===== src/rtl/crack_scheduler.sv =====
// crack_scheduler: hands fixed-size keyspace chunks to NUM_CORES crack engines and reports the first key found
//   clk, rst_n             clock, asynchronous active-low reset
//   en / rdy               start request, accepted while idle (rdy=1)
//   key / key_valid        first recovered key; key_valid=0 means exhausted or never run
//   core_en                one-cycle start pulse per core (combinational, with core_base valid alongside)
//   core_base              24-bit chunk base per core, held while that core is busy
//   core_rdy/found/key     per-core idle flag, found flag and found key
module crack_scheduler #(
    parameter int NUM_CORES  = 2,
    parameter int CHUNK_LOG2 = 12
) (
    input  logic                    clk,
    input  logic                    rst_n,
    input  logic                    en,
    output logic                    rdy,
    output logic [23:0]             key,
    output logic                    key_valid,
    output logic [NUM_CORES-1:0]    core_en,
    output logic [24*NUM_CORES-1:0] core_base,
    input  logic [NUM_CORES-1:0]    core_rdy,
    input  logic [NUM_CORES-1:0]    core_found,
    input  logic [24*NUM_CORES-1:0] core_key
);
    typedef enum logic [1:0] {IDLE, DISPATCH, DRAIN, DONE} state_t;
    state_t                  state_q, state_d;
    logic [NUM_CORES-1:0]    busy_q, busy_d, en_prev_q, done_c;
    logic [24*NUM_CORES-1:0] base_q, base_d;
    logic [24:0]             next_base_q, next_base_d;
    logic [23:0]             key_q, key_d;
    logic                    found_q, found_d, key_valid_q, key_valid_d, hit, sel;

    // a core's rdy is not trusted in the cycle right after its start pulse
    assign done_c    = busy_q & core_rdy & ~en_prev_q;
    assign rdy       = state_q == IDLE;
    assign key       = key_q;
    assign key_valid = key_valid_q;
    // the base must be visible in the same cycle as the pulse, so expose the next value
    assign core_base = base_d;

    always_comb begin
        state_d     = state_q;
        busy_d      = busy_q;
        base_d      = base_q;
        next_base_d = next_base_q;
        key_d       = key_q;
        found_d     = found_q;
        key_valid_d = key_valid_q;
        core_en     = '0;
        hit         = 1'b0;
        sel         = 1'b0;
        case (state_q)
            IDLE: if (en) begin
                next_base_d = '0;
                found_d     = 1'b0;
                key_valid_d = 1'b0;
                busy_d      = '0;
                state_d     = DISPATCH;
            end
            DISPATCH: begin
                busy_d = busy_q & ~done_c;
                for (int i = 0; i < NUM_CORES; i++)
                    if (done_c[i] && core_found[i] && !hit) begin
                        hit   = 1'b1;
                        key_d = core_key[24*i +: 24];
                    end
                if (hit) begin
                    found_d = 1'b1;
                    state_d = DRAIN;
                end else if (next_base_q[24]) begin
                    state_d = DRAIN;
                end else begin
                    // a core completing this cycle still has busy_q set, so it waits one cycle
                    for (int i = 0; i < NUM_CORES; i++)
                        if (!busy_q[i] && core_rdy[i] && !sel) begin
                            sel                 = 1'b1;
                            core_en[i]          = 1'b1;
                            base_d[24*i +: 24]  = next_base_q[23:0];
                            busy_d[i]           = 1'b1;
                            next_base_d         = next_base_q + (25'd1 << CHUNK_LOG2);
                        end
                end
            end
            DRAIN: begin
                busy_d  = busy_q & ~done_c;
                state_d = busy_q == '0 ? DONE : DRAIN;
            end
            DONE: begin
                key_valid_d = found_q;
                state_d     = IDLE;
            end
            default: state_d = IDLE;
        endcase
    end

    always_ff @(posedge clk or negedge rst_n) begin
        if (!rst_n) begin
            state_q     <= IDLE;
            busy_q      <= '0;
            en_prev_q   <= '0;
            base_q      <= '0;
            next_base_q <= '0;
            key_q       <= '0;
            found_q     <= 1'b0;
            key_valid_q <= 1'b0;
        end else begin
            state_q     <= state_d;
            busy_q      <= busy_d;
            en_prev_q   <= core_en;
            base_q      <= base_d;
            next_base_q <= next_base_d;
            key_q       <= key_d;
            found_q     <= found_d;
            key_valid_q <= key_valid_d;
        end
    end
endmodule


===== config.mk =====
export PLATFORM = asap7
export DESIGN_NAME = crack_scheduler
export DESIGN_NICKNAME = d
export VERILOG_FILES = /design/src/rtl/crack_scheduler.sv
export SDC_FILE = /design/constraint.sdc
export NUM_CORES = 1
export LEC_CHECK = 0
export BUFFER_PORTS_ARGS = -buffer_cell BUFx2_ASAP7_75t_R
export CORE_ASPECT_RATIO = 0.7
export CORE_MARGIN = 1.5
export CORE_UTILIZATION = 50
export CORNER = WC
export CTS_BUF_LIST = BUFx4_ASAP7_75t_R
export CTS_CLUSTER_SIZE = 12
export DETAILED_ROUTE_END_ITERATION = 8
export PLACE_DENSITY_LB_ADDON = 0.08
export SLEW_MARGIN = 20
export SYNTH_ARGS = -nofsm -noshare
export SYNTH_HDL_FRONTEND = slang
export SYNTH_SLANG_ARGS = --single-unit

===== constraint.sdc =====
# times in ps, capacitances in fF
create_clock -name clk -period 610 [get_ports clk]
set_clock_uncertainty 15 [all_clocks]
set_input_delay 30.5 -clock clk [delete_from_list [all_inputs] [get_ports clk]]
set_output_delay 30.5 -clock clk [all_outputs]
set_load 0.5 [all_outputs]

===== asap7_excerpts/config.mk =====
# Excerpt of asap7/config.mk
# A value set with ?= is a default, which the design's own settings replace.
export DONT_USE_CELLS          = *x1p*_ASAP7* *xp*_ASAP7*
export DONT_USE_CELLS          += SDF* ICG*
export IO_PLACER_H             ?= M4
export IO_PLACER_V             ?= M5
export MIN_ROUTING_LAYER       ?= M2
export MIN_CLK_ROUTING_LAYER   ?= M4
export MAX_ROUTING_LAYER       ?= M7

===== asap7_excerpts/tech.lef =====
# Excerpt of asap7/lef/asap7_tech_1x_201209.lef
LAYER M2
  TYPE ROUTING ;
  DIRECTION HORIZONTAL ;
  WIDTH 0.018 ;
  PITCH 0.045 0.036 ;
END M2
LAYER M3
  TYPE ROUTING ;
  DIRECTION VERTICAL ;
  PITCH 0.036 ;
  WIDTH 0.018 ;
END M3
LAYER M4
  TYPE ROUTING ;
  DIRECTION HORIZONTAL ;
  PITCH 0.048 ;
  WIDTH 0.024 ;
END M4
LAYER M5
  TYPE ROUTING ;
  DIRECTION VERTICAL ;
  PITCH 0.048 ;
  WIDTH 0.024 ;
END M5
LAYER M6
  TYPE ROUTING ;
  DIRECTION HORIZONTAL ;
  PITCH 0.064 ;
  WIDTH 0.032 ;
END M6
LAYER M7
  TYPE ROUTING ;
  DIRECTION VERTICAL ;
  PITCH 0.064 ;
  WIDTH 0.032 ;
  TYPE ROUTING ;
  DIRECTION VERTICAL ;
END M7
# Excerpt of asap7/lef/asap7sc7p5t_28_R_1x_220121a.lef
SITE asap7sc7p5t
  CLASS CORE ;
  SIZE 0.054 BY 0.270 ;
END asap7sc7p5t

===== asap7_excerpts/setRC.tcl =====
# Excerpt of asap7/setRC.tcl
# kohm/um and fF/um, for estimates until the routed wires are extracted.
set_layer_rc -layer M2 -resistance 4.62311E-02 -capacitance 1.84542E-01
set_layer_rc -layer M3 -resistance 3.63251E-02 -capacitance 1.53955E-01
set_layer_rc -layer M4 -resistance 2.03083E-02 -capacitance 1.89434E-01
set_layer_rc -layer M5 -resistance 1.93005E-02 -capacitance 1.71593E-01
set_layer_rc -layer M6 -resistance 1.18619E-02 -capacitance 1.76146E-01
set_layer_rc -layer M7 -resistance 1.25311E-02 -capacitance 1.47030E-01
set_wire_rc -signal -resistance 3.23151E-02 -capacitance 1.73323E-01
set_wire_rc -clock -resistance 5.13971E-02 -capacitance 1.44549E-01

===== asap7_excerpts/cells.lib =====
/* Excerpt of the cell library that the flow read, with its values unchanged. It holds, for a
   selection of cell families, the type with the most instances after synthesis of the first run.
   Some cells of the worst setup path after layout of the first run are included. Delay tables are
   given for some arcs of that path, cut to the rows and columns near its slews and loads. Of an
   arc's conditions, only those that set its delay on the path are kept. Further tables are
   examples, with their first few index points only. All files have the units and conditions of the
   first. Everything else is left out. */
/* asap7/lib/NLDM/asap7sc7p5t_AO_RVT_SS_nldm_211120.lib.gz */
library (asap7sc7p5t_AO_RVT_SS_nldm_211120) {
  delay_model : table_lookup;
  capacitive_load_unit (1,ff);
  leakage_power_unit : "1pW";
  time_unit : "1ps";
  voltage_unit : "1V";
  nom_temperature : 100;
  nom_voltage : 0.63;
  operating_conditions (PVT_0P63V_100C) {
    process : 1;
    temperature : 100;
    voltage : 0.63;
  }
  lu_table_template (delay_template_7x7_x1) {
    variable_1 : input_net_transition;
    variable_2 : total_output_net_capacitance;
  }
  cell (AO33x2_ASAP7_75t_R) {
    area : 0.1458;
    pin (Y) {
      direction : output;
      function : "(A1 * A2 * A3) + (B1 * B2 * B3)";
      timing () {
        related_pin : "A1";
        timing_sense : positive_unate;
        timing_type : combinational;
        when : "(A2 * A3 * B1 * B2 * !B3)";
        cell_fall (delay_template_7x7_x1) {
          index_1 ("20, 40");
          index_2 ("1.44, 2.88, 5.76");
          values ( \
            "62.7957, 69.2874, 79.4232", \
            "67.4096, 73.8788, 84.0976" \
          );
        }
      }
    }
    pin (A1) {
      direction : input;
      capacitance : 0.457158;
    }
    pin (A2) {
      direction : input;
      capacitance : 0.395074;
    }
    pin (A3) {
      direction : input;
      capacitance : 0.428775;
    }
    pin (B1) {
      direction : input;
      capacitance : 0.49015;
    }
    pin (B2) {
      direction : input;
      capacitance : 0.432394;
    }
    pin (B3) {
      direction : input;
      capacitance : 0.453133;
    }
  }
}
/* asap7/lib/NLDM/asap7sc7p5t_INVBUF_RVT_SS_nldm_220122.lib.gz */
library (asap7sc7p5t_INVBUF_RVT_SS_nldm_211120) {
  lu_table_template (delay_template_7x7_x1) {
    variable_1 : input_net_transition;
    variable_2 : total_output_net_capacitance;
  }
  cell (BUFx2_ASAP7_75t_R) {
    area : 0.0729;
    pin (Y) {
      direction : output;
      function : "A";
      timing () {
        related_pin : "A";
        timing_sense : positive_unate;
        timing_type : combinational;
        cell_fall (delay_template_7x7_x1) {
          index_1 ("20, 40");
          index_2 ("1.44, 2.88");
          values ( \
            "32.9584, 37.607", \
            "39.9892, 44.6455" \
          );
        }
      }
    }
    pin (A) {
      direction : input;
      capacitance : 0.5065;
    }
  }
  cell (INVx1_ASAP7_75t_R) {
    area : 0.04374;
    leakage_power () {
      value : 707.158;
    }
    pin (Y) {
      direction : output;
      function : "!A";
      timing () {
        related_pin : "A";
        timing_sense : negative_unate;
        timing_type : combinational;
        cell_fall (delay_template_7x7_x1) {
          index_1 ("40, 80");
          index_2 ("0.72, 1.44, 2.88, 5.76");
          values ( \
            "17.9629, 23.5335, 31.9242, 45.8725", \
            "24.2246, 32.2549, 44.0278, 61.344" \
          );
        }
      }
    }
    pin (A) {
      direction : input;
      capacitance : 0.578766;
    }
  }
}
/* asap7/lib/NLDM/asap7sc7p5t_OA_RVT_SS_nldm_211120.lib.gz */
library (asap7sc7p5t_OA_RVT_SS_nldm_211120) {
  cell (OA21x2_ASAP7_75t_R) {
    area : 0.10206;
    leakage_power () {
      value : 2495.68;
    }
    pin (Y) {
      direction : output;
      function : "(A1 * B) + (A2 * B)";
    }
    pin (A1) {
      direction : input;
      capacitance : 0.513005;
    }
    pin (A2) {
      direction : input;
      capacitance : 0.542924;
    }
    pin (B) {
      direction : input;
      capacitance : 0.531608;
    }
  }
}
/* asap7/lib/NLDM/asap7sc7p5t_SEQ_RVT_SS_nldm_220123.lib */
library (asap7sc7p5t_SEQ_RVT_SS_nldm_220123) {
  lu_table_template (delay_template_7x7) {
    variable_1 : input_net_transition;
    variable_2 : total_output_net_capacitance;
  }
  power_lut_template (passive_power_template_7x1) {
    variable_1 : input_transition_time;
  }
  cell (DFFASRHQNx1_ASAP7_75t_R) {
    area : 0.37908;
    leakage_power () {
      value : 4004.39;
    }
    pin (QN) {
      direction : output;
      function : "IQN";
      timing () {
        related_pin : "CLK";
        timing_sense : non_unate;
        timing_type : rising_edge;
        cell_rise (delay_template_7x7) {
          index_1 ("20, 40, 80");
          index_2 ("2.88, 5.76");
          values ( \
            "102.605, 124.919", \
            "109.524, 131.846", \
            "120.426, 142.748" \
          );
        }
      }
    }
    pin (CLK) {
      direction : input;
      capacitance : 0.433982;
      internal_power () {
        when : "(!D * !RESETN * !SETN * !QN)";
        rise_power (passive_power_template_7x1) {
          index_1 ("5, 10, 20");
          values ( \
            "0.212268, 0.210696, 0.208206" \
          );
        }
      }
    }
    pin (D) {
      direction : input;
      capacitance : 0.527811;
    }
    pin (RESETN) {
      direction : input;
      capacitance : 0.704025;
    }
    pin (SETN) {
      direction : input;
      capacitance : 1.02641;
    }
    ff (IQN,IQNN) {
      clear : "!SETN";
      clocked_on : "CLK";
      next_state : "!D";
      preset : "!RESETN";
    }
  }
}
/* asap7/lib/NLDM/asap7sc7p5t_SIMPLE_RVT_SS_nldm_211120.lib.gz */
library (asap7sc7p5t_SIMPLE_RVT_SS_nldm_211120) {
  lu_table_template (delay_template_7x7_x1) {
    variable_1 : input_net_transition;
    variable_2 : total_output_net_capacitance;
  }
  cell (AND2x2_ASAP7_75t_R) {
    area : 0.08748;
    pin (Y) {
      direction : output;
      function : "(A * B)";
      timing () {
        related_pin : "B";
        timing_sense : positive_unate;
        timing_type : combinational;
        cell_rise (delay_template_7x7_x1) {
          index_1 ("40, 80");
          index_2 ("1.44, 2.88");
          values ( \
            "39.1545, 44.7979", \
            "48.3686, 54.1786" \
          );
        }
      }
    }
    pin (A) {
      direction : input;
      capacitance : 0.447496;
    }
    pin (B) {
      direction : input;
      capacitance : 0.490388;
    }
  }
  cell (AND3x1_ASAP7_75t_R) {
    area : 0.08748;
    leakage_power () {
      value : 1507.8;
    }
    pin (Y) {
      direction : output;
      function : "(A * B * C)";
    }
    pin (A) {
      direction : input;
      capacitance : 0.548668;
    }
    pin (B) {
      direction : input;
      capacitance : 0.511133;
    }
    pin (C) {
      direction : input;
      capacitance : 0.510343;
    }
  }
  cell (NAND2x1_ASAP7_75t_R) {
    area : 0.08748;
    leakage_power () {
      value : 1019.9;
    }
    pin (Y) {
      direction : output;
      function : "(!A) + (!B)";
    }
    pin (A) {
      direction : input;
      capacitance : 0.924899;
    }
    pin (B) {
      direction : input;
      capacitance : 0.924444;
    }
  }
  cell (OR4x1_ASAP7_75t_R) {
    area : 0.10206;
    pin (Y) {
      direction : output;
      function : "(A) + (B) + (C) + (D)";
      timing () {
        related_pin : "D";
        timing_sense : positive_unate;
        timing_type : combinational;
        cell_fall (delay_template_7x7_x1) {
          index_1 ("20, 40");
          index_2 ("0.72, 1.44");
          values ( \
            "59.705, 66.0229", \
            "62.8918, 69.2171" \
          );
        }
      }
    }
    pin (A) {
      direction : input;
      capacitance : 0.553988;
    }
    pin (B) {
      direction : input;
      capacitance : 0.50988;
    }
    pin (C) {
      direction : input;
      capacitance : 0.505853;
    }
    pin (D) {
      direction : input;
      capacitance : 0.524946;
    }
  }
}

# --- Word level (Yosys, flattened, before mapping) ---
# Index checks and enable logic that the tools add are counted.
totals:
  regBits: 105
  inputBits: 55
  output_inout_bits: 76
  elab_cells: 87
classes:
  n_addsub: 1
  eq_ne: 9
  mux: 40
  bitwise_logic: 5
  n_reduce_logical: 23
op_table:
  columns: ["op", "n"]
  rows:
  - ["$mux 48", 3]
  - ["$mux 25", 5]
  - ["$mux 24", 4]
  - ["$pmux 25 s2", 1]
  - ["$add 25x13->25 const B", 1]
  - ["$mux 2", 9]
  - ["$mux 1", 14]
  - ["$ne 2x2->1 const B", 4]
  - ["$pmux 2 s4", 1]
  - ["$reduce_and 2->1", 4]
  - ["$and 2x2->2", 3]
  - ["$logic_and 1x1->1", 6]
  - ["$ne 3x3->1 const B", 2]
  - ["$pmux 2 s3", 1]
  - ["$reduce_and 3->1", 2]
  - ["$reduce_bool 2->1", 3]
  - ["$reduce_and 5->1", 1]
  - ["$eq 2x2->1 const B", 2]
  - ["$logic_not 1->1", 4]
  - ["$logic_not 2->1", 2]
  - ["$not 2->2", 2]
  - ["$pmux 1 s2", 2]
  - ["$reduce_bool 3->1", 1]
  - ["$eq 2x1->1 const B", 1]

# --- Longest topological paths before layout ---
# Gate-level depths: netlist of the first run.
logic_depth:
  depth_word: 17
  mapped_depth: 8
  mapped_depth_nobuf: 7

# --- Worst setup path before layout of the first run ---
# OpenSTA, ideal clock, no wires.
synth_path:
  path_type: "register -> register"
  startpoint: "register next_base_q[12]"
  endpoint: "register next_base_q[23]"
  setup_time_ps: 39.1
  arrival_ps: 462.6
  t_required_ps: 555.9
  path_slack_ps: 93.4
  stages_incl_launch_ff: 8
  n_path_buf: 2
  period_less_slack_ps: 516.6
  path_cell_list: "DFFASRHQNx1 > BUFx6f > OR5x2 > OR4x1 > BUFx6f > OR4x1 > OR4x1 > OAI21x1"
synth_between:
  elab_chain_len: 6
synth_rtl:
  columns: ["element", "line_no", "source"]
  rows:
  - ["start: declaration", "28", "logic [24:0] next_base_q, next_base_d;"]
  - ["start signal: assignment", "110", "next_base_q <= next_base_d;"]
  - ["$add 25x13->25 (*)", "79", "next_base_d = next_base_q + (25'd1 << CHUNK_LOG2);"]
  - ["$mux 25", "74", "if (!busy_q[i] && core_rdy[i] && !sel) begin"]
  - ["$mux 25 (*)", "74", null]
  - ["$mux 25 (*)", "69", "end else if (next_base_q[24]) begin"]
  - ["$mux 25 (*)", "66", "if (hit) begin"]
  - ["$pmux 25 s2 (*)", "51", "case (state_q)"]
# Mark *: on every way between the ends. The rest lies on a longest branch, timed or not. The select of a mux whose other input is x is not followed.
# A chain may end at the register's enable or synchronous reset.

# --- Final worst setup path of the first run ---
layout_path:
  startpoint: "register busy_q[1]"
  endpoint: "output core_base[16]"
layout_between:
  elab_chain_len: 8
layout_rtl:
  columns: ["element", "line_no", "source"]
  rows:
  - ["start: declaration", "26", "logic [NUM_CORES-1:0] busy_q, busy_d, en_prev_q, done_c;"]
  - ["start signal: assignment", "107", "busy_q <= busy_d;"]
  - ["$and 2x2->2 (2 in series)", "33", "assign done_c = busy_q & core_rdy & ~en_prev_q;"]
  - ["$logic_and 1x1->1 (2 in series)", "62", "if (done_c[i] && core_found[i] && !hit) begin"]
  - ["$mux 1", "62", null]
  - ["$mux 1", "51", null]
  - ["$mux 48", "66", null]
  - ["$mux 48", "51", null]
  - ["end: declaration", "19", "output logic [24*NUM_CORES-1:0] core_base,"]
# Every way passes these cells. The select of a mux whose other input is x is not followed.

# --- The excerpt's cells in the synthesized netlist of the first run ---
synth_cell_usage:
  columns: ["cell_type", "n", "area_um2"]
  rows:
  - ["DFFASRHQNx1", 93, 35.254]
  - ["INVx1", 43, 1.881]
  - ["NAND2x1", 37, 3.237]
  - ["OA21x2", 32, 3.266]
  - ["AND3x1", 32, 2.799]
  - ["BUFx2", 28, 2.041]
  - ["AND2x2", 25, 2.187]
  - ["OR4x1", 4, 0.408]
  - ["AO33x2", 1, 0.146]
  - ["other types (21)", 124, 12.670]
  - ["all cells", 419, 63.890]

# --- Worst setup path after layout of the first run, arc by arc ---
# With extracted wires. A load is pins plus wire; the timer also models wire resistance, so a delay can differ from the table's value at that load.
layout_path_start:
  path_type: "register -> output"
  launch_clock_arrival_ps: 93.9
layout_path_arcs:
  columns: ["cell_type", "arc", "edges", "input_wire_delay_ps", "input_transition_ps", "load_fF", "arc_delay_ps", "t_out_ps"]
  rows:
  - ["DFFASRHQNx1", "CLK -> QN", "rise -> rise", 0.0, 41.8, 3.57, 115.2, 209.1]
  - ["INVx1", "A -> Y", "rise -> fall", 0.3, 72.9, 2.14, 36.1, 245.5]
  - ["AO33x2", "A1 -> Y", "fall -> fall", 0.2, 39.7, 2.24, 70.8, 316.4]
  - ["OR4x1", "D -> Y", "fall -> fall", 0.2, 29.0, 1.26, 65.8, 382.5]
  - ["INVx1", "A -> Y", "fall -> rise", 0.1, 28.5, 1.19, 20.9, 403.6]
  - ["BUFx10", "A -> Y", "rise -> rise", 0.1, 25.2, 20.75, 42.0, 445.6]
  - ["AND2x2", "B -> Y", "rise -> rise", 10.8, 54.6, 1.18, 41.5, 498.0]
  - ["AOI21x1", "B -> Y", "rise -> fall", 0.1, 17.9, 1.47, 16.6, 514.7]
  - ["BUFx2", "A -> Y", "fall -> fall", 0.1, 35.0, 0.82, 36.2, 551.0]
layout_path_end:
  arrival_ps: 551.0
  t_required_ps: 564.5
  path_slack_ps: 13.5

==> summary by stage, run 1 <==
Drt
The number of violations reported at the end of detailed-routing iteration 0 is around 160. The detailed router put a total of 568 um of wire on M2. For this run, design rule violations remaining after detail routing come to 0. Detailed routing placed a total of between 600 and 700 um of wire on M3. The final wirelength is roughly 1500 um. The final routed wire length divided by cell count is approximately 1.9 um. In this run the remaining antenna-violating nets after routing total 0.

The detailed router placed about 5000 vias in this run. The first detailed-routing pass took 4 iterations. In the detailed route, the total length drawn on M4 is about 190 um. After detailed routing, the number of vias per cell comes to about 6.5.

Global routing
The largest net degree at the start of global routing is between 50 and 60. The final global-route overflow total is 0. The number of global-route vias before repair is 4686. The global routing usage summed across all routing layers is 0.0897. The first global-routing pass estimated about 2400 um of wire.

Layout
The utilization after layout is 0.684. The layout overhead on the synthesized area is 32.2%. 0 antenna diodes ended up in the layout.

The number of non-filler instances in the completed layout is about 770. The net count of the finished layout is approximately 750. Of the cells placed in the final design, the portion with a size suffix greater than 1 is 0.415. Summing all non-filler instances in the final layout gives an area of about 84 um^2. The filler cell count in the final layout is 727.

Timing
Adding up every negative setup slack in the final design gives 0 ps. Setup violations remaining at the end of the flow were counted as 0. The hold violation count in the final report was 0. The minimum clock period is between 500 and 600 ps. The share of the cycle needed by the critical path after routing is 0.978. The max-slew violation total from the final report was 0. At the pin with the least slew margin, the transition time is 151 ps.

Across all hold checks on the routed design, the worst slack comes to ~5.4 ps. The remaining max-slew budget at the tightest pin is 0.527. Once routing completed, OpenROAD measured the worst setup slack at 13.5 ps. The highest achievable clock rate is roughly 1700 MHz.

Critical path
STA puts the critical path data arrival time at roughly 550 ps. The most used cell along the critical path is INVx1. In this design, the stage delay of the slowest critical-path cell is approximately 120 ps. STA classifies the critical path startpoint as a flop. For the worst setup path, the data required time is 565 ps. The slowest stage of the critical path is the DFFASRHQNx1 cell. The peak fanout along the critical path is 22. The worst setup path is captured at an output port. The kind of critical path is flop to output port. The signal on the critical path passes through INVx1 > AO33x2 > OR4x1 > INVx1 > BUFx10 > AND2x2 > AOI21x1 > BUFx2.

Placement
The cell count after placement is a little under 700. The post-place setup slack is approximately 86 ps. The cell area after placement is 77.9 um^2.

The congestion estimate from routability-driven global placement came to 0.579. In this run the tool buffered the top-level ports with 130 buffer cells. The half-perimeter wire length after detailed placement is 1060 um.

Die
The die covers roughly 200 um^2. The die is 16.5 um wide. The count of pins on the block boundary is 131. The area of the core region is approximately 120 um^2. For this configuration, the core starts out at a cell density of 0.518. From bottom edge to top edge, the die measures about 12 um. The total number of placement rows is 34.

Clock tree
The source-to-sink clock delay at the later pin of the worst-skew pair is between 90 and 100 ps. The root buffer cell is BUFx4. The H-tree was split into 3 levels.

The clock tree from TritonCTS is built. The clock tree buffer depth is 2. After clock tree synthesis, the clock-pin slew on the worst setup and hold paths is 42 ps. The sink count of the clock tree is between 90 and 100.

The number of buffers inserted during clock tree synthesis is 9.

Synthesis
Counting flops with an async set or reset pin after synthesis yields a share of 1.00. The share of synthesized area in the top cell type comes to 0.552. The number of standard cells after synthesis is 419. The synthesis warning total is 1.

Sorting the synthesized cells by how often they occur yields DFFASRHQNx1 (93), INVx1 (43), NAND2x1 (37). Yosys attributes the largest share of cell area to DFFASRHQNx1 (55%), OA21x2 (5.1%), NAND2x1 (5.1%). The combined area of all synthesized cells is approximately 64 um^2. After synthesis the netlist holds a flip-flop and latch count of 93. The synthesized area divided by synthesized cell count is 0.152 um^2. The proportion of synthesized chip area in sequential cells is 0.552. Among all flip-flop cells after synthesis, the most frequent one is DFFASRHQNx1. The synthesized design spends more area on one cell type than any other, namely DFFASRHQNx1. The count of unique library cells instantiated by Yosys is 30. The library cell with the highest instance count after synthesis is DFFASRHQNx1.

Power and ir drop
The total power consumption of the routed design is 0.567 mW. Power spread over the standard cell area amounts to roughly 6700 nW/um^2. The worst-case IR drop observed on VDD is between 2 and 2.5 mV. In this run the static leakage power is 829 nW.

Status
The flow ran to the end, and the final reports show no timing, DRC or antenna violations.

Worst hold path
The worst min-delay path category is input port to flop.

Run
Across the run, the number of max-cap violations was 0.
-- cells by family after synthesis --
kind of cell | share of synthesized area
other | 0.000685
flip-flops | 0.552
XOR/XNOR | 0.00251
AND/OR/NAND/NOR | 0.204
buffers and inverters | 0.0673
AO/OA/AOI/OAI | 0.174
-- state kept, by name, indices dropped and copies added (netlist names) --
name / flops
state_q: 2
key_valid: 1
key: 24
found_q: 1
busy_q: 2
base_q: 48
en_prev_q: 2
next_base_q: 13
-- cell type report --
class	count	area [um^2]	share of cell area
inverters	43	1.91	0.0226
clock buffers	9	0.919	0.0109
flip-flops and latches	93	35.3	0.418
multi-input cells	251	24.3	0.288
clock inverters	7	0.816	0.00967
well taps	68	1.98	0.0235
repair buffers	203	15.1	0.179
tie cells	93	4.07	0.0482
-- per-layer routing --
layer / vias to the layer above / share of wire / track usage
M4: 85 / 0.13 / 0.0448
M5: 0 / 0.059 / 0.0345
M7: - / 0 / 0
M3: 371 / 0.43 / 0.153
M1: 1828 / - / -
M2: 2726 / 0.38 / 0.214
M6: 0 / 0 / 0
-- repair_timing --
item,in CTS,in global routing
gates cloned,0,0
setup buffers,1,0
setup endpoints to repair,16,23
hold buffers,59,1
hold endpoints to repair,96,1
pin swaps,0,1
-- cells in the final DEF (no fill, tap or decap), drive strengths merged --
cell type,instances
OA211,4
TIEHI,93
AO221,1
XOR2,1
OA33,1
BUF,212
AOI21,22
NOR3,2
NOR2,27
NAND2,37
CKINVDC,1
INV,49
OR2,3
AND3,32
AO33,1
AND2,25
OA21,32
OR3,9
OAI21,10
OR5,3
AO21,32
AO32,1
AOI22,2
DFFASRHQN,93
AND4,1
OR4,5
-- worst paths after layout --
path	start	to	slack (ps)	depth (start not counted)
setup reg to reg	next_base_q[14]$_DFFE_PN0P_	next_base_q[23]$_DFFE_PN0P_	76	5
setup / recovery	busy_q[1]$_DFFE_PN0P_	core_base[16]	13	8
hold reg to reg	base_q[13]$_DFF_PN0_	base_q[13]$_DFF_PN0_	64	1
min in group asynchronous	rst_n	key[23]$_DFFE_PN0P_	27	5
max in group asynchronous	rst_n	key[5]$_DFFE_PN0P_	488	5
hold / removal	core_rdy[0]	busy_q[0]$_DFFE_PN0P_	5	4
-- critical path: cells and delay by family, from the launching register on --
family                 cells  cell delay (ps)
buffers and inverters      4              135
and+or+nand+nor            2              107
AOI/OAI and AO/OA          2               87
DFF                        1              115
-- report_power, final --
group	leakage, nW	switching [mW]	internal, mW
combinational	590	0.119	0.136
clock	24.5	0.0496	0.0257
sequential	214	0.0312	0.204
Power figures use the tool's default switching activity.
==> run 2, diff against run 1 <==
--- a/config.mk
+++ b/config.mk
@@ -13,7 +13,7 @@
 export CTS_BUF_LIST = BUFx4_ASAP7_75t_R
 export CTS_CLUSTER_SIZE = 12
 export DETAILED_ROUTE_END_ITERATION = 8
-export PLACE_DENSITY_LB_ADDON = 0.08
+export PLACE_DENSITY = 0.87
 export SLEW_MARGIN = 20
 export SYNTH_ARGS = -nofsm -noshare
 export SYNTH_HDL_FRONTEND = slang
==> summary by stage, run 2 (synthesis results as in run 1) <==
Status
The run finished with clean final reports.

Clock tree
The number of buffers inserted during clock tree synthesis is 9 (unchanged). The H-tree depth reported by CTS was 3 (unchanged). The clock tree buffer depth came to 2 (unchanged).

The source-to-sink clock delay at the later pin of the worst-skew pair was 93 ps (-3 ps). The clock tree from TritonCTS is built. The tree is rooted in a BUFx4. The post-CTS clock slew at the launch and capture registers of the worst setup and hold paths is 39 ps (-3 ps). The sink count of the clock tree is 93 (unchanged).

Critical path
The worst register-to-register path begins at next_base_q[16]$_DFFE_PN0P_. The endpoint type of the worst setup path is an output port. The critical path startpoint category is a flop.

The worst reg2reg path depth came to 5 (unchanged). The peak per-stage delay on the critical path was 101 ps (-14 ps). The worst path arrival time came to 551 ps (about the same).

The count of cell instances traversed by the critical path is 7 (-1). The kind of cell adding the most delay to the critical path is buffers and inverters. The required time of the worst setup path is 565 ps (about the same). The worst setup slack for register-to-register paths is 78 ps (+2 ps). The buffer and inverter count on the worst path is 3 (-1). The peak fanout along the critical path came to 15 (-32%).

For this design, the slowest cell found on the critical path is DFFASRHQNx1. The kind of critical path is flop to output port. The endpoint of the worst register-to-register path is next_base_q[23]$_DFFE_PN0P_. The signal on the critical path passes through AND2x2 > AO33x2 > OR4x1 > INVx1 > BUFx6f > NOR2x1 > BUFx2.

Power and ir drop
The maximum vdd ir drop is 2.35 mV (+5.4%). The ratio of total power to cell area is 6730 nW/um^2 (+0.21%). The combinational fraction of design power is 0.456 (+0.004).

The switching share of power is 0.347 (-0.00645). The clock network fraction of total power is 0.123 (-0.010). The leakage power total is 817 nW (-1.4%).

The total power consumption of the routed design is 0.563 mW (-0.72%). The net load switching power was 0.195 mW (-2.5%). The internal power summed over all cells was 0.367 mW (+0.27%). The sequential cell fraction of total power came to 0.420 (+0.005).

Layout
The final net count was 745 (-0.53%). The register name with the most flops is base_q. The number of diodes added for antenna fixing came to 0 (unchanged). In the layout the commonest cells are BUFx2 (192), DFFASRHQNx1 (93), TIEHIx1 (93), INVx1 (42), NAND2x1 (37). The filler cell count in the final layout came to 600 (-17%).

The utilization after layout is 0.678 (-0.00638). The leading cell type in the layout, fill and taps excluded is BUFx2. The number of flip-flops in the largest register was 48 (unchanged). Compared with the post-synthesis result, the final layout area differs by 30.9%. The layout cell share with drive strength beyond 1 was 0.411 (-0.00422).

Die
The die extent in y was 12.5 um (unchanged). The area of the die was 206 um^2 (unchanged). The area of the core region is 123 um^2 (unchanged). The total number of placement rows is 34 (unchanged). The effective utilization at floorplan is 0.518 (unchanged).

The count of pins on the block boundary is 131 (unchanged). The chip width is 16.5 um (unchanged).

Global routing
The number of global-route vias before repair came to 4647 (-0.83%). The largest net degree at the start of global routing was 62 (+22%). The final global-route overflow total is 0 (unchanged). The first-pass GRT wire length is 2300 um (-2.4%). The global routing usage summed across all routing layers is 0.0870 (-0.00275).

Timing
The share of the cycle needed by the critical path after routing is 0.977 (about the same). The max-slew violation total from the final report is 0 (unchanged). The worst-margin pin slew is 217 ps (+65.7 ps).

The final worst-path setup slack came to 13.9 ps (+0.481 ps). The minimum clock period is 596 ps (-0.481 ps). Setup repair after global routing could not meet its margin everywhere. The total setup violations reported at the end of the flow is 0 (unchanged). The highest achievable clock rate is 1680 MHz (about the same). The total negative setup slack is 0 ps (unchanged).

The remaining max-slew budget at the tightest pin is 0.322 (-0.205). The hold violation count in the final report is 0 (unchanged).

Drt
After detailed routing, no signal wire sits above M5. The number of violations reported at the end of detailed-routing iteration 0 was 206 (+30%). The M3 wire length is 712 um (+12%). The total length of routed M4 wires is 145 um (-25%). The final wirelength is 1450 um (-2.4%).

The routed length on M2 is 489 um (-14%). The final routed wire length divided by cell count came to 1.91 um (-1.7%). The post-detailed-route count of antenna-violating nets is 0 (unchanged). The total DRC errors in the routed layout is 0 (unchanged). The total via count in the routed design was 4931 (-1.6%). The number of vias per cell is 6.47 (-0.93%).

The number of iterations in the first detailed-routing pass came to 4 (unchanged).

Worst hold path
The worst min-delay path category is input port to asynchronous set/reset pin.

Placement
The post-place setup slack is 65.6 ps (-20.6 ps). The number of I/O port buffers is 130 (unchanged). The placer's final routability congestion estimate is 0.568 (-1.9%). The half-perimeter wire length after detailed placement is 1060 um (about the same).

Run
The max-capacitance violation count came to 0 (unchanged).
run 2: cell types whose count changed in the layout (fill, tap and decap cells not counted), sizes merged:
cell     delta
BUF         -3
INV         -1
CKINVDC     -1
run 2: tightest hold or removal path: cells and delay by family:
| kind | cells | cell delay, ps |
|---|---|---|
| buf+inv | 4 | 133 |
run 2: cell type report:
type	instances	area [um^2]	area share
Clock inverter	5	0.350	0.00418
Sequential cell	93	35.3	0.421
Timing Repair Buffer	199	14.8	0.177
Inverter	43	1.91	0.0228
Tie cell	93	4.07	0.0486
Tap cell	68	1.98	0.0237
Clock buffer	10	1.02	0.0122
Multi-Input combinational cell	251	24.3	0.290
run 2: per-stage QoR:
stage	std cells	instance area (um^2)	hold WS, ps
floorplan	511	67.9	-12.7
global placement	689	77.8	64.0
detailed placement	689	77.8	64.6
CTS	759	83.4	0.442
global route	762	83.6	0.706
finish	762	83.6	3.60
run 2: layer usage:
layer  global-route usage  vias to the layer above
M6                      0                        0
M4                 0.0305                       99
M5                 0.0380                        0
M7                      0                        -
M2                  0.189                     2637
M1                      -                     1819
M3                  0.170                      376
run 2: worst max-delay path by stage:
stage / startpoint / to / slack [ps]
finish: en_prev_q[1]$_DFF_PN0_ / core_base[8] / 14
global route: en_prev_q[1]$_DFF_PN0_ / core_base[23] / -10
CTS: busy_q[1]$_DFFE_PN0P_ / core_base[8] / 0.2
detailed placement: busy_q[0]$_DFFE_PN0P_ / core_base[8] / 66
global placement: busy_q[0]$_DFFE_PN0P_ / core_base[5] / 87
floorplan: next_base_q[12]$_DFFE_PN0P_ / next_base_q[23]$_DFFE_PN0P_ / 93
run 2: power groups by stage:
stage                     registers [mW]  logic, mW  clock network, mW
after floorplan                    0.236      0.165                  0
after CTS                          0.237      0.257             0.0706
after global placement             0.241      0.239                  0
after global routing               0.240      0.273             0.0748
after detailed placement           0.242      0.243                  0
final                              0.237      0.257             0.0693
run 2: what timing repair did:
| item | in CTS | in global routing |
|---|---|---|
| hold buffers | 50 | 2 |
| setup buffers | 5 | 1 |
| setup endpoints to repair | 22 | 26 |
| hold endpoints to repair | 86 | 2 |
